==> config.mk <==
export PLATFORM = ihp-sg13g2
export DESIGN_NAME = mem_arbiter
export DESIGN_NICKNAME = d
export VERILOG_FILES = /design/src/rtl/mem_arbiter.sv
export SDC_FILE = /design/constraint.sdc
export NUM_CORES = 1
export LEC_CHECK = 0
export ABC_AREA = 1
export BUFFER_PORTS_ARGS = -buffer_cell sg13g2_buf_1
export CAP_MARGIN = 0
export CORE_AREA = 25 25 156 159
export DETAILED_ROUTE_END_ITERATION = 12
export DIE_AREA = 0 0 181 184
export GPL_TIMING_DRIVEN = 0
export PLACE_DENSITY = 0.56
export SLEW_MARGIN = 20
export SYNTH_ARGS = -nofsm -noshare
export SYNTH_HDL_FRONTEND = slang
export SYNTH_SLANG_ARGS = --single-unit
export TNS_END_PERCENT = 10
==> constraint.sdc <==
create_clock -name clk_i -period 1.6 [get_ports clk_i]
set_clock_uncertainty 0.2 [all_clocks]
set_input_delay 0.32 -clock clk_i [delete_from_list [all_inputs] [get_ports clk_i]]
set_output_delay 0.32 -clock clk_i [all_outputs]
set_load 0.01 [all_outputs]
==> src/rtl/mem_arbiter.sv <==
// Two-port round-robin arbiter in front of a single-port synchronous memory; `MEM_STARTUP_DELAY_EN adds a power-up hold-off.
// Latency: ack pulses in the cycle after grant edge + 2, so one access completes per 3 clocks under contention.
// Backpressure: req is held until ack; a port is ignored while its own ack is high; requests wait while busy_o is high.
module mem_arbiter #(
  parameter int ADDR_WIDTH     = 8,
  parameter int DATA_WIDTH     = 16,
  parameter int STARTUP_CYCLES = 48
) (
  input  logic                  clk_i,
  input  logic                  reset_i,
  input  logic                  req0_i,
  input  logic                  req1_i,
  input  logic                  we0_i,
  input  logic                  we1_i,
  input  logic [ADDR_WIDTH-1:0] addr0_i,
  input  logic [ADDR_WIDTH-1:0] addr1_i,
  input  logic [DATA_WIDTH-1:0] data0_i,
  input  logic [DATA_WIDTH-1:0] data1_i,
  output logic                  ack0_o,
  output logic                  ack1_o,
  output logic [DATA_WIDTH-1:0] data0_o,
  output logic [DATA_WIDTH-1:0] data1_o,
  output logic [ADDR_WIDTH-1:0] mem_addr_o,
  output logic [DATA_WIDTH-1:0] mem_data_o,
  output logic                  mem_write_en_no,
  input  logic [DATA_WIDTH-1:0] mem_data_i,
  output logic                  busy_o
);

  typedef enum logic [1:0] {STARTUP, IDLE, ACCESS, CAPTURE} state_t;

  state_t state, state_nxt;
  logic   last_grant;
  logic   grant_q;
  logic   we_q;
  logic   req0_act, req1_act;
  logic   do_grant, grant_nxt;

`ifdef MEM_STARTUP_DELAY_EN
  localparam int CNT_W = (STARTUP_CYCLES > 1) ? $clog2(STARTUP_CYCLES) : 1;
  logic [CNT_W-1:0] startup_cnt;
  logic             startup_done;

  assign startup_done = (startup_cnt == CNT_W'(STARTUP_CYCLES - 1));

  always_ff @(posedge clk_i) begin
    if (reset_i) begin
      startup_cnt <= '0;
    end else if (state == STARTUP && !startup_done) begin
      startup_cnt <= startup_cnt + 1'b1;
    end
  end
`endif

  // A port whose ack is high this cycle is done; its still-high req must not regrant.
  assign req0_act = req0_i && !ack0_o;
  assign req1_act = req1_i && !ack1_o;

  always_comb begin
    state_nxt = state;
    do_grant  = 1'b0;
    grant_nxt = grant_q;
    case (state)
      STARTUP: begin
`ifdef MEM_STARTUP_DELAY_EN
        if (startup_done) state_nxt = IDLE;
`else
        state_nxt = IDLE;
`endif
      end
      IDLE: begin
        if (req0_act && req1_act) begin
          do_grant  = 1'b1;
          grant_nxt = ~last_grant;
        end else if (req0_act) begin
          do_grant  = 1'b1;
          grant_nxt = 1'b0;
        end else if (req1_act) begin
          do_grant  = 1'b1;
          grant_nxt = 1'b1;
        end
        if (do_grant) state_nxt = ACCESS;
      end
      ACCESS:  state_nxt = CAPTURE;
      CAPTURE: state_nxt = IDLE;
      default: state_nxt = IDLE;
    endcase
  end

  always_ff @(posedge clk_i) begin
    if (reset_i) begin
`ifdef MEM_STARTUP_DELAY_EN
      state      <= STARTUP;
`else
      state      <= IDLE;
`endif
      last_grant <= 1'b1;
      grant_q    <= 1'b0;
      we_q       <= 1'b0;
      mem_addr_o <= '0;
      mem_data_o <= '0;
      ack0_o     <= 1'b0;
      ack1_o     <= 1'b0;
      data0_o    <= '0;
      data1_o    <= '0;
    end else begin
      state  <= state_nxt;
      ack0_o <= 1'b0;
      ack1_o <= 1'b0;
      if (do_grant) begin
        grant_q    <= grant_nxt;
        we_q       <= grant_nxt ? we1_i   : we0_i;
        mem_addr_o <= grant_nxt ? addr1_i : addr0_i;
        mem_data_o <= grant_nxt ? data1_i : data0_i;
      end
      if (state == CAPTURE) begin
        last_grant <= grant_q;
        if (grant_q) begin
          ack1_o <= 1'b1;
          if (!we_q) data1_o <= mem_data_i;
        end else begin
          ack0_o <= 1'b1;
          if (!we_q) data0_o <= mem_data_i;
        end
      end
    end
  end

  // Gating with reset_i keeps an aborted write from landing in memory on the reset edge.
  assign mem_write_en_no = !((state == ACCESS) && we_q && !reset_i);
  assign busy_o          = (state != IDLE);

endmodule

; ---- Word-level counts from Yosys, hierarchy flattened
; Cells that the tools add are included.
[totals]
n_memories = 0
word_cells = 49
in_bits = 70
output_inout_bits = 60
romBits = 0
regBits = 63
latch_bits = 0
ram_bits = 0
[op_classes]
order_cmp = 0
n_div = 0
shift = 0
n_bitwise = 4
n_addsub = 0
n_mul = 0
muxes = 16
eq_ne = 5
n_reduce_logical = 14
[ops]
columns = cell, count
row1 = 16-bit two-way mux, 1
row2 = 1-bit two-way mux, 12
row3 = 8-bit two-way mux, 1
row4 = 2-bit case mux with 3 select lines, 1
row5 = 3-bit AND reduction, 2
row6 = 1-bit logical AND, 5
row7 = "2-bit equality test, second input constant", 2
row8 = 1-bit zero test, 4
row9 = 1-bit NOT, 4
row10 = 2-bit OR reduction, 2
row11 = "2-bit by 1-bit equality test with 1-bit output, second input constant", 1
row12 = 2-bit zero test, 1
row13 = 2-bit two-way mux, 1
row14 = "2-bit by 1-bit inequality test with 1-bit output, second input constant", 1
row15 = "2-bit inequality test, second input constant", 1

; ---- Depth between registers and ports, before layout
; Gate-level depths: netlist of the first run.
[depth]
word_depth = 8
mapped_depth = 10
mapped_depth_nobuf = 8

; ---- Worst setup path after synthesis of the first run
; No wires, ideal clock.
[synth_path]
path_type = input port to output port
start = input reset_i
end = output mem_write_en_no
path_slack_ns = 0.252
cell_stages = 4
arrival_ns = 0.828
n_path_buf = 2
cell_sequence = buf_1 inv_1 buf_1 nand4_1
[synth_between]
elab_chain_cells = 3
[synth_rtl]
columns = item, line_no
row1 = start: declaration, 10  ; input logic reset_i,
row2 = 1-bit zero test, 130  ; assign mem_write_en_no = !((state == ACCESS) && we_q && !reset_i);
row3 = 1-bit logical AND, 130
row4 = 1-bit zero test, 130
row5 = end: declaration, 25  ; output logic mem_write_en_no,
; No other way between the ends.

; ---- Worst setup path in the final report of the first run
; Same ends and word-level chain as after synthesis.

==> flow_summary.html, run 1 <==
<table>
<tr><th>Metric</th><th>Value</th></tr>
<tr><th colspan="2">Floorplan</th></tr>
<tr><td>Well tap count</td><td>0</td></tr>
<tr><td>Starting utilization of the core area</td><td>33.9%</td></tr>
<tr><td>Die Footprint</td><td>0.0333 mm²</td></tr>
<tr><td>Width of the die</td><td>181 µm</td></tr>
<tr><td>Die Y-Extent</td><td>184 µm</td></tr>
<tr><td>Number of rows in the core area</td><td>35</td></tr>
<tr><td>Core outline area</td><td>0.0173 mm²</td></tr>
<tr><td>I/O pins</td><td>130</td></tr>
<tr><th colspan="2">Job</th></tr>
<tr><td>Max-capacitance violation count</td><td>0</td></tr>
<tr><th colspan="2">Placed design</th></tr>
<tr><td>Post-placement setup slack</td><td>-0.175 ns</td></tr>
<tr><td>Final weighted congestion of routability-driven global placement</td><td>0.550</td></tr>
<tr><td>Port Buffer Count</td><td>128</td></tr>
<tr><td>Half-perimeter wire length of the detailed placement result</td><td>12300 µm</td></tr>
<tr><th colspan="2">Final layout</th></tr>
<tr><td>Number of filler cells placed in the layout</td><td>1110</td></tr>
<tr><td>Layout cell share with drive strength beyond 1</td><td>12.6%</td></tr>
<tr><td>Antenna diode instance count</td><td>0</td></tr>
<tr><td>Fraction of the core area covered by cells at the end of the flow</td><td>46.1%</td></tr>
<tr><td>Reg area</td><td>0.00309 mm²</td></tr>
<tr><td>Number of nets at the end of the flow</td><td>700</td></tr>
<tr><td>Multi-input gate area</td><td>0.00216 mm²</td></tr>
<tr><td>Area overhead of the layout relative to synthesis</td><td>36.1%</td></tr>
<tr><th colspan="2">Clock tree</th></tr>
<tr><td>Clock insertion delay at the later pin of the skew report</td><td>0.33 ns</td></tr>
<tr><td>H-tree depth reported by CTS</td><td>4</td></tr>
<tr><td>Clock tree root buffer cell</td><td>buf_4</td></tr>
<tr><td>CTS clk-pin slew, worst paths</td><td>0.03 ns</td></tr>
<tr><td>Clock sinks</td><td>63</td></tr>
<tr><td>Number of buffers added by the clock tree synthesis step</td><td>17</td></tr>
<tr><td>Maximum count of clock buffers along a single path</td><td>2</td></tr>
<tr><td>Clock tree from TritonCTS</td><td>done</td></tr>
<tr><th colspan="2">Critical path</th></tr>
<tr><td>Kind of capture point of the worst setup path</td><td>output pin</td></tr>
<tr><td>Max incr delay on CP</td><td>0.13 ns</td></tr>
<tr><td>Ordered cell list for the critical path</td><td>buf_1 -&gt; inv_2 -&gt; buf_2 -&gt; buf_4 -&gt; nand4_1 -&gt; buf_1</td></tr>
<tr><td>CP Data Arrival Time</td><td>0.97 ns</td></tr>
<tr><td>Worst-path fanout max</td><td>8</td></tr>
<tr><td>Dominant cell type by count on the critical path</td><td>buf_1</td></tr>
<tr><td>Crit Path Class</td><td>in -&gt; out</td></tr>
<tr><td>Cell at the slowest stage of the critical path</td><td>buf_4</td></tr>
<tr><td>Endpoint required time on the critical path</td><td>1.08 ns</td></tr>
<tr><td>Critical path launch point type</td><td>primary input</td></tr>
<tr><td>CP bufs+invs</td><td>5</td></tr>
<tr><td>Kind of cell adding the most delay to the critical path</td><td>buffers and inverters</td></tr>
<tr><th colspan="2">Global route</th></tr>
<tr><td>First-pass GRT wire length</td><td>22000 µm</td></tr>
<tr><td>Initial antenna violation count</td><td>0</td></tr>
<tr><td>Overall track demand over capacity in global routing</td><td>6.06%</td></tr>
<tr><td>Grt total ovfl</td><td>0</td></tr>
<tr><td>Via count of the first global-routing pass</td><td>3214</td></tr>
<tr><td>Largest net degree at the start of global routing</td><td>17</td></tr>
<tr><th colspan="2">Yosys</th></tr>
<tr><td>Synth cell types</td><td>21</td></tr>
<tr><td>Number of synthesis warnings</td><td>1</td></tr>
<tr><td>Share of the synthesized area in the top cell type</td><td>52.8%</td></tr>
<tr><td>Average cell area after synthesis</td><td>15.0 µm²</td></tr>
<tr><td>Cell taking the most area after synthesis</td><td>dfrbpq_1</td></tr>
<tr><td>#FFs+latches synth</td><td>63</td></tr>
<tr><td>Gate count after technology mapping</td><td>389</td></tr>
<tr><td>Largest cells by area after synthesis</td><td>dfrbpq_1 53%, a21oi_1 9.0%, nor2b_1 6.1%, inv_1 5.7%, o21ai_1 5.0%</td></tr>
<tr><td>Netlist Area Pre-Place</td><td>0.00585 mm²</td></tr>
<tr><td>Register area share after synthesis</td><td>52.8%</td></tr>
<tr><th colspan="2">Timing</th></tr>
<tr><td>Final number of hold-violating endpoints</td><td>0</td></tr>
<tr><td>Final count of pins violating max slew</td><td>0</td></tr>
<tr><td>Share of the clock period used by the worst path</td><td>93.2%</td></tr>
<tr><td>Headroom to the max-slew limit</td><td>91.7%</td></tr>
<tr><td>Min Hold Slack</td><td>0.0176 ns</td></tr>
<tr><td>Setup repair after global routing missed its margin</td><td>yes</td></tr>
<tr><td>Final worst setup slack</td><td>0.109 ns</td></tr>
<tr><td>Crit path time final</td><td>1.49 ns</td></tr>
<tr><td>Worst-margin pin slew</td><td>0.209 ns</td></tr>
<tr><td>Number of max-fanout violations in the final report</td><td>1</td></tr>
<tr><td>Count of endpoints failing setup in the final report</td><td>0</td></tr>
<tr><td>Top achievable clock speed</td><td>671 MHz</td></tr>
<tr><td>Setup TNS</td><td>0 ns</td></tr>
<tr><th colspan="2">Drt</th></tr>
<tr><td>Iteration-0 DRC count of the detailed router</td><td>106</td></tr>
<tr><td>Post-DRT Antenna Nets</td><td>0</td></tr>
<tr><td>Metal2 routed wirelength after detailed routing</td><td>7560 µm</td></tr>
<tr><td>Wirelength, routed</td><td>14600 µm</td></tr>
<tr><td>Detailed-route wire length per cell</td><td>23.3 µm</td></tr>
<tr><td>Highest metal used</td><td>Metal5</td></tr>
<tr><td>Metal3 routed WL</td><td>6910 µm</td></tr>
<tr><td>Detailed-router iteration count before antenna repair</td><td>4</td></tr>
<tr><td>Metal4 wire len</td><td>152 µm</td></tr>
<tr><td>Via count</td><td>2999</td></tr>
<tr><td>Number of remaining DRC errors</td><td>0</td></tr>
<tr><td>Vias/cell</td><td>4.77</td></tr>
<tr><th colspan="2">Worst hold path</th></tr>
<tr><td>Path category of the worst min-delay check</td><td>in -&gt; reg</td></tr>
<tr><th colspan="2">Pwr</th></tr>
<tr><td>PwrDens</td><td>552 mW/mm²</td></tr>
<tr><td>Leakage component of the power</td><td>609 nW</td></tr>
<tr><td>Maximum resistive drop on vdd</td><td>0.0183 V</td></tr>
<tr><th colspan="2">Status</th></tr>
<tr><td>Violations in the final reports</td><td>max-fanout violations</td></tr>
<tr><td>Outcome</td><td>finished, violations left</td></tr>
</table>
[per-stage QoR]
stage	total power, mW	instance area, µm²	instances
CTS	4.44	7910	627
finish	4.39	7960	629
detailed placement	3.22	7390	602
floorplan	2.92	6300	451
global placement	3.17	7230	579
global route	4.61	7960	629
[what timing repair did]
action	4_1_cts	5_1_grt
hold endpoints to repair	8	2
setup buffers	0	0
hold buffers	7	2
pin swaps	0	0
setup endpoints to repair	1	20
gates resized for setup	2	9
[area by class of cell]
type / count / share of cell area (%)
Inverter: 64 / 4.51
Clock inverter: 1 / 0.0684
Multi-Input combinational cell: 237 / 27.2
Buffer: 24 / 2.94
Timing Repair Buffer: 160 / 15.9
Tie cell: 63 / 5.74
Sequential cell: 63 / 38.8
Clock buffer: 17 / 4.92
[cells in the final DEF, fill, tap and decap left out, drive strengths merged]
| cell | count |
|---|---|
| nor3 | 2 |
| dlygate4sd3 | 9 |
| nand2b | 3 |
| nor2b | 49 |
| nand4 | 1 |
| o21ai | 32 |
| tiehi | 63 |
| buf | 192 |
| inv | 65 |
| a21oi | 58 |
| dfrbpq | 63 |
| nand2 | 58 |
| nand3 | 27 |
| nor2 | 7 |
[synth_stat cells]
library cell and count:
a21oi_1 58, o21ai_1 32, buf_1 11, nor3_1 2, nor2b_2 10, nand2_1 35
nor2b_1 39, inv_4 1, dfrbpq_1 63, inv_1 61, nand4_1 1, inv_2 2
nor2_1 4, nor2_2 3, buf_8 2, buf_4 1, buf_2 10, tiehi 1
nand2b_1 3, nand2_2 23, nand3_1 27
[flip-flops by register name, summed over array words and instances (netlist names)]
signal,count
data0_o,16
data1_o,16
mem_data_o,16
mem_addr_o,8
state,2
ack0_o,1
ack1_o,1
grant_q,1
last_grant,1
we_q,1
[path summary, 6_finish.rpt]
path | from | endpoint | slack [ns] | depth (start not counted)
max | reset_i | mem_write_en_no | 0.11 | 6
min | mem_data_i[8] | data0_o[8]$_SDFFE_PP0P_ | 0.02 | 3
max reg2reg | state[1]$_SDFFE_PP0P_ | mem_data_o[5]$_SDFFE_PP0P_ | 0.15 | 10
min reg2reg | grant_q$_SDFFE_PP0P_ | ack0_o$_SDFF_PP0_ | 0.08 | 1
[per-layer routing]
| layer | track usage [%] | up-vias |
|---|---|---|
| Metal5 | 0 | - |
| Metal4 | 0 | 2 |
| Metal3 | 10.1 | 37 |
| Metal1 | - | 1689 |
| Metal2 | 14.6 | 1271 |
[power breakdown]
group,switching [mW],internal [mW]
sequential,0.0538,2.36
combinational,0.441,0.345
clock,0.434,0.753
total,0.929,3.46
[tightest hold or removal path: cells and delay by family]
family,cells,cell delay (ns)
AOI/OAI and AO/OA,2,0.13
buffers and inverters,1,0.06
[cells by family (layout without fill, tap and decap cells)]
| group | after synthesis | after routing | synth area share, % |
|---|---|---|---|
| buf+inv | 88 | 266 | 10.1 |
| flops | 63 | 63 | 52.8 |
| simple gates | 147 | 147 | 23.1 |
| other cells | 1 | 63 | 0.124 |
| compound gates | 90 | 90 | 14.0 |
(Power assumes the default switching activity.)
==> run 2, diff against run 1 <==
==> constraint.sdc (replaced) <==
create_clock -name clk_i -period 1.42 [get_ports clk_i]
set_clock_uncertainty 0.2 [all_clocks]
set_input_delay 0.284 -clock clk_i [delete_from_list [all_inputs] [get_ports clk_i]]
set_output_delay 0.284 -clock clk_i [all_outputs]
set_load 0.01 [all_outputs]
==> run 2 against run 1 <==
- the run still ends with max-fanout violations unresolved
- sequential share of layout area shrank 2.3 points
- sequential power grew 13%
- power grew 15%
- worst setup slack lost 0.035 ns
- combinational power grew 24%
- critical path depth is the same
- non-clock buffer count grew 27
- critical endpoint unchanged
- largest cell class unchanged
==> flow_summary.html, run 2 (synthesis results as in run 1) <==
<table>
<tr><th>Metric</th><th>Value</th></tr>
<tr><th colspan="2">Timing</th></tr>
<tr><td>Final count of pins violating max slew</td><td>0 (unchanged)</td></tr>
<tr><td>Top achievable clock speed</td><td>743 MHz</td></tr>
<tr><td>Crit path time final</td><td>1.35 ns</td></tr>
<tr><td>Share of the clock period used by the worst path</td><td>94.8%</td></tr>
<tr><td>Setup repair after global routing missed its margin</td><td>yes (unchanged)</td></tr>
<tr><td>Number of max-fanout violations in the final report</td><td>1 (unchanged)</td></tr>
<tr><td>Worst-margin pin slew</td><td>0.199 ns (was 0.209 ns)</td></tr>
<tr><td>Final number of hold-violating endpoints</td><td>0 (unchanged)</td></tr>
<tr><td>Final worst setup slack</td><td>0.0744 ns (was 0.109 ns)</td></tr>
<tr><td>Count of endpoints failing setup in the final report</td><td>0 (unchanged)</td></tr>
<tr><td>Headroom to the max-slew limit</td><td>92.1% (was 91.7%)</td></tr>
<tr><th colspan="2">Critical path</th></tr>
<tr><td>Worst reg2reg path startpoint</td><td>ack1_o$_SDFF_PP0_ (was state[1]$_SDFFE_PP0P_)</td></tr>
<tr><td>Kind of capture point of the worst setup path</td><td>output pin (unchanged)</td></tr>
<tr><td>Worst-path fanout max</td><td>8 (unchanged)</td></tr>
<tr><td>CP Data Arrival Time</td><td>0.86 ns (was 0.97 ns)</td></tr>
<tr><td>Reg2reg path depth</td><td>11 (was 10)</td></tr>
<tr><td>Endpoint required time on the critical path</td><td>0.94 ns (was 1.08 ns)</td></tr>
<tr><td>Critical path launch point type</td><td>primary input (unchanged)</td></tr>
<tr><td>Endpoint of the lowest-slack register-to-register path</td><td>mem_data_o[12]$_SDFFE_PP0P_ (was mem_data_o[5]$_SDFFE_PP0P_)</td></tr>
<tr><td>Crit Path Class</td><td>in -&gt; out (unchanged)</td></tr>
<tr><td>Slack of the worst reg-to-reg path</td><td>0.09 ns (was 0.15 ns)</td></tr>
<tr><th colspan="2">Final layout</th></tr>
<tr><td>Area overhead of the layout relative to synthesis</td><td>45.1% (was 36.1%)</td></tr>
<tr><td>Most common cell after layout, fill and taps aside</td><td>buf_1 (unchanged)</td></tr>
<tr><td>Largest registers</td><td>data0_o: 16 flops, data1_o: 16 flops, mem_data_o: 16 flops (unchanged)</td></tr>
<tr><td>Post-Layout Cell Count</td><td>656 (was 629)</td></tr>
<tr><td>Multi-input gate area</td><td>0.00219 mm² (was 0.00216 mm²)</td></tr>
<tr><td>Reg area</td><td>0.00309 mm² (about the same)</td></tr>
<tr><td>Fraction of the core area covered by cells at the end of the flow</td><td>49.1% (was 46.1%)</td></tr>
<tr><td>Commonest non-fill, non-tap cells in the layout</td><td>150 x buf_1, 63 x tiehi, 61 x inv_1, 61 x dfrbpq_1, 58 x a21oi_1 (was 153 x buf_1, 63 x dfrbpq_1, 63 x tiehi)</td></tr>
<tr><td>Number of filler cells placed in the layout</td><td>1081 (was 1110)</td></tr>
<tr><td>Layout cell share with drive strength beyond 1</td><td>14.2% (was 12.6%)</td></tr>
<tr><td>Number of nets at the end of the flow</td><td>727 (was 700)</td></tr>
<tr><td>Antenna diode instance count</td><td>0 (unchanged)</td></tr>
<tr><th colspan="2">Worst hold path</th></tr>
<tr><td>Path category of the worst min-delay check</td><td>in -&gt; reg (unchanged)</td></tr>
<tr><td>Destination of the worst hold path</td><td>mem_addr_o[3]$_SDFFE_PP0P_ (was data0_o[8]$_SDFFE_PP0P_)</td></tr>
<tr><td>Hold Crit Depth</td><td>4 (was 3)</td></tr>
<tr><td>Worst min-delay path startpoint</td><td>addr0_i[3] (was mem_data_i[8])</td></tr>
<tr><th colspan="2">Floorplan</th></tr>
<tr><td>Starting utilization of the core area</td><td>33.9% (unchanged)</td></tr>
<tr><td>Number of rows in the core area</td><td>35 (unchanged)</td></tr>
<tr><td>Die Footprint</td><td>0.0333 mm² (unchanged)</td></tr>
<tr><td>Die Y-Extent</td><td>184 µm (unchanged)</td></tr>
<tr><td>I/O pins</td><td>130 (unchanged)</td></tr>
<tr><td>Width of the die</td><td>181 µm (unchanged)</td></tr>
<tr><td>Core outline area</td><td>0.0173 mm² (unchanged)</td></tr>
<tr><td>Well tap count</td><td>0 (unchanged)</td></tr>
<tr><th colspan="2">Pwr</th></tr>
<tr><td>PwrDens</td><td>595 mW/mm² (was 552 mW/mm²)</td></tr>
<tr><td>Net Sw Frac</td><td>21.2% (about the same)</td></tr>
<tr><td>Leakage component of the power</td><td>589 nW (was 609 nW)</td></tr>
<tr><td>Power share of the combinational group</td><td>19.3% (was 17.9%)</td></tr>
<tr><td>Switching component of the power</td><td>1.07 mW (was 0.929 mW)</td></tr>
<tr><td>Maximum resistive drop on vdd</td><td>0.0196 V (was 0.0183 V)</td></tr>
<tr><td>Sequential cell fraction of total power</td><td>54.0% (was 55.1%)</td></tr>
<tr><td>Clock network fraction of total power</td><td>26.6% (was 27.0%)</td></tr>
<tr><td>Power consumption</td><td>5.05 mW (was 4.39 mW)</td></tr>
<tr><td>Int Power</td><td>3.98 mW (was 3.46 mW)</td></tr>
<tr><th colspan="2">Clock tree</th></tr>
<tr><td>Number of buffers added by the clock tree synthesis step</td><td>17 (unchanged)</td></tr>
<tr><td>H-tree depth reported by CTS</td><td>4 (unchanged)</td></tr>
<tr><td>Maximum count of clock buffers along a single path</td><td>2 (unchanged)</td></tr>
<tr><td>Clock insertion delay at the later pin of the skew report</td><td>0.33 ns (about the same)</td></tr>
<tr><td>Clock tree root buffer cell</td><td>buf_4 (unchanged)</td></tr>
<tr><td>Clock sinks</td><td>63 (unchanged)</td></tr>
<tr><td>Clock tree from TritonCTS</td><td>done (unchanged)</td></tr>
<tr><td>CTS clk-pin slew, worst paths</td><td>0.03 ns (about the same)</td></tr>
<tr><th colspan="2">Drt</th></tr>
<tr><td>Wirelength, routed</td><td>15000 µm (was 14600 µm)</td></tr>
<tr><td>Post-DRT Antenna Nets</td><td>0 (unchanged)</td></tr>
<tr><td>Detailed-route wire length per cell</td><td>22.9 µm (was 23.3 µm)</td></tr>
<tr><td>Vias/cell</td><td>4.71 (was 4.77)</td></tr>
<tr><td>Via count</td><td>3088 (was 2999)</td></tr>
<tr><td>Number of remaining DRC errors</td><td>0 (unchanged)</td></tr>
<tr><td>Detailed-router iteration count before antenna repair</td><td>4 (unchanged)</td></tr>
<tr><td>Iteration-0 DRC count of the detailed router</td><td>129 (was 106)</td></tr>
<tr><th colspan="2">Placed design</th></tr>
<tr><td>Final weighted congestion of routability-driven global placement</td><td>0.550 (unchanged)</td></tr>
<tr><td>Post-placement cell count</td><td>602 (unchanged)</td></tr>
<tr><td>Half-perimeter wire length of the detailed placement result</td><td>12300 µm (unchanged)</td></tr>
<tr><td>Post-placement setup slack</td><td>-0.319 ns (was -0.175 ns)</td></tr>
<tr><td>Port Buffer Count</td><td>128 (unchanged)</td></tr>
<tr><th colspan="2">Global route</th></tr>
<tr><td>Via count of the first global-routing pass</td><td>3324 (was 3214)</td></tr>
<tr><td>Overall track demand over capacity in global routing</td><td>6.18% (was 6.06%)</td></tr>
<tr><td>First-pass GRT wire length</td><td>22600 µm (was 22000 µm)</td></tr>
<tr><td>Largest net degree at the start of global routing</td><td>17 (unchanged)</td></tr>
<tr><td>Grt total ovfl</td><td>0 (unchanged)</td></tr>
<tr><td>Initial antenna violation count</td><td>0 (unchanged)</td></tr>
<tr><th colspan="2">Status</th></tr>
<tr><td>Violations in the final reports</td><td>max-fanout violations (unchanged)</td></tr>
<tr><td>Outcome</td><td>finished, violations left (unchanged)</td></tr>
<tr><th colspan="2">Job</th></tr>
<tr><td>Max-capacitance violation count</td><td>0 (unchanged)</td></tr>
</table>
run 2: cell count changes in the layout (fill, tap and decap cells not counted), moves of 2 or more:
cell,change
buf_1,-3
buf_4,+4
buf_8,+3
dfrbpq_1,-2
dfrbpq_2,+2
dlygate4sd3_1,+24
nand2_1,-2
nand2_2,+2
nor2b_1,-2
nor2b_2,+2
run 2: per-stage QoR:
step / instance area (µm²) / hold slack (ns) / TNS (ns)
global route: 8480 / 0.00197 / -0.0125
CTS: 8320 / 0.000678 / -0.104
detailed placement: 7390 / 0.0753 / -5.85
floorplan: 6300 / 0.0605 / 0
finish: 8480 / 0.00879 / 0
global placement: 7230 / 0.0729 / -0.645
run 2: worst max-delay path by stage:
stage                           from  slack [ns]  depth (start not counted)                          end
3_3_place_gp                 reset_i       -0.12                          5              mem_write_en_no
4_1_cts        state[1]$_SDFFE_PP0P_       -0.02                          7      data0_o[5]$_SDFFE_PP0P_
2_1_floorplan                reset_i        0.14                          4              mem_write_en_no
6_report                     reset_i        0.07                          6              mem_write_en_no
5_1_grt            ack0_o$_SDFF_PP0_      -0.005                         11  mem_data_o[12]$_SDFFE_PP0P_
3_5_place_dp                  req1_i       -0.32                         11  mem_data_o[14]$_SDFFE_PP0P_
run 2: power groups by stage:
stage,registers [mW],logic (mW),clock network (mW)
after floorplan,2.78,0.508,0
after global placement,2.74,0.836,0
after detailed placement,2.75,0.875,0
after CTS,2.73,0.952,1.38
after global routing,2.74,1.10,1.45
final,2.73,0.976,1.34
run 2: area by class of cell:
cell class / count / area share (%)
Clock inverter: 1 / 0.0642
Timing Repair Buffer: 187 / 20.6
Buffer: 24 / 2.87
Sequential cell: 63 / 36.4
Clock buffer: 17 / 4.62
Tie cell: 63 / 5.39
Inverter: 64 / 4.28
Multi-Input combinational cell: 237 / 25.8
run 2: timing repair:
| item | 4_1_cts | 5_1_grt |
|---|---|---|
| gates resized for setup | 18 | 18 |
| hold endpoints to repair | 43 | 4 |
| endpoints found under the setup margin | 31 | 54 |
| setup buffers | 1 | 2 |
| pin swaps | 1 | 2 |
| hold buffers | 29 | 4 |
run 2: critical path, stage by stage:
cell,delay (ns)
buf_1,0.09
inv_4,0.06
buf_2,0.11
buf_8,0.09
nand4_1,0.10
buf_2,0.12
run 2: per-layer routing:
metal | global-route usage (%) | wire (µm) | up-vias
Metal3 | 10.2 | 6960 | 37
Metal4 | 0 | 110 | 0
Metal5 | 0 | 0 | -
Metal1 | - | - | 1746
Metal2 | 15.1 | 7980 | 1305
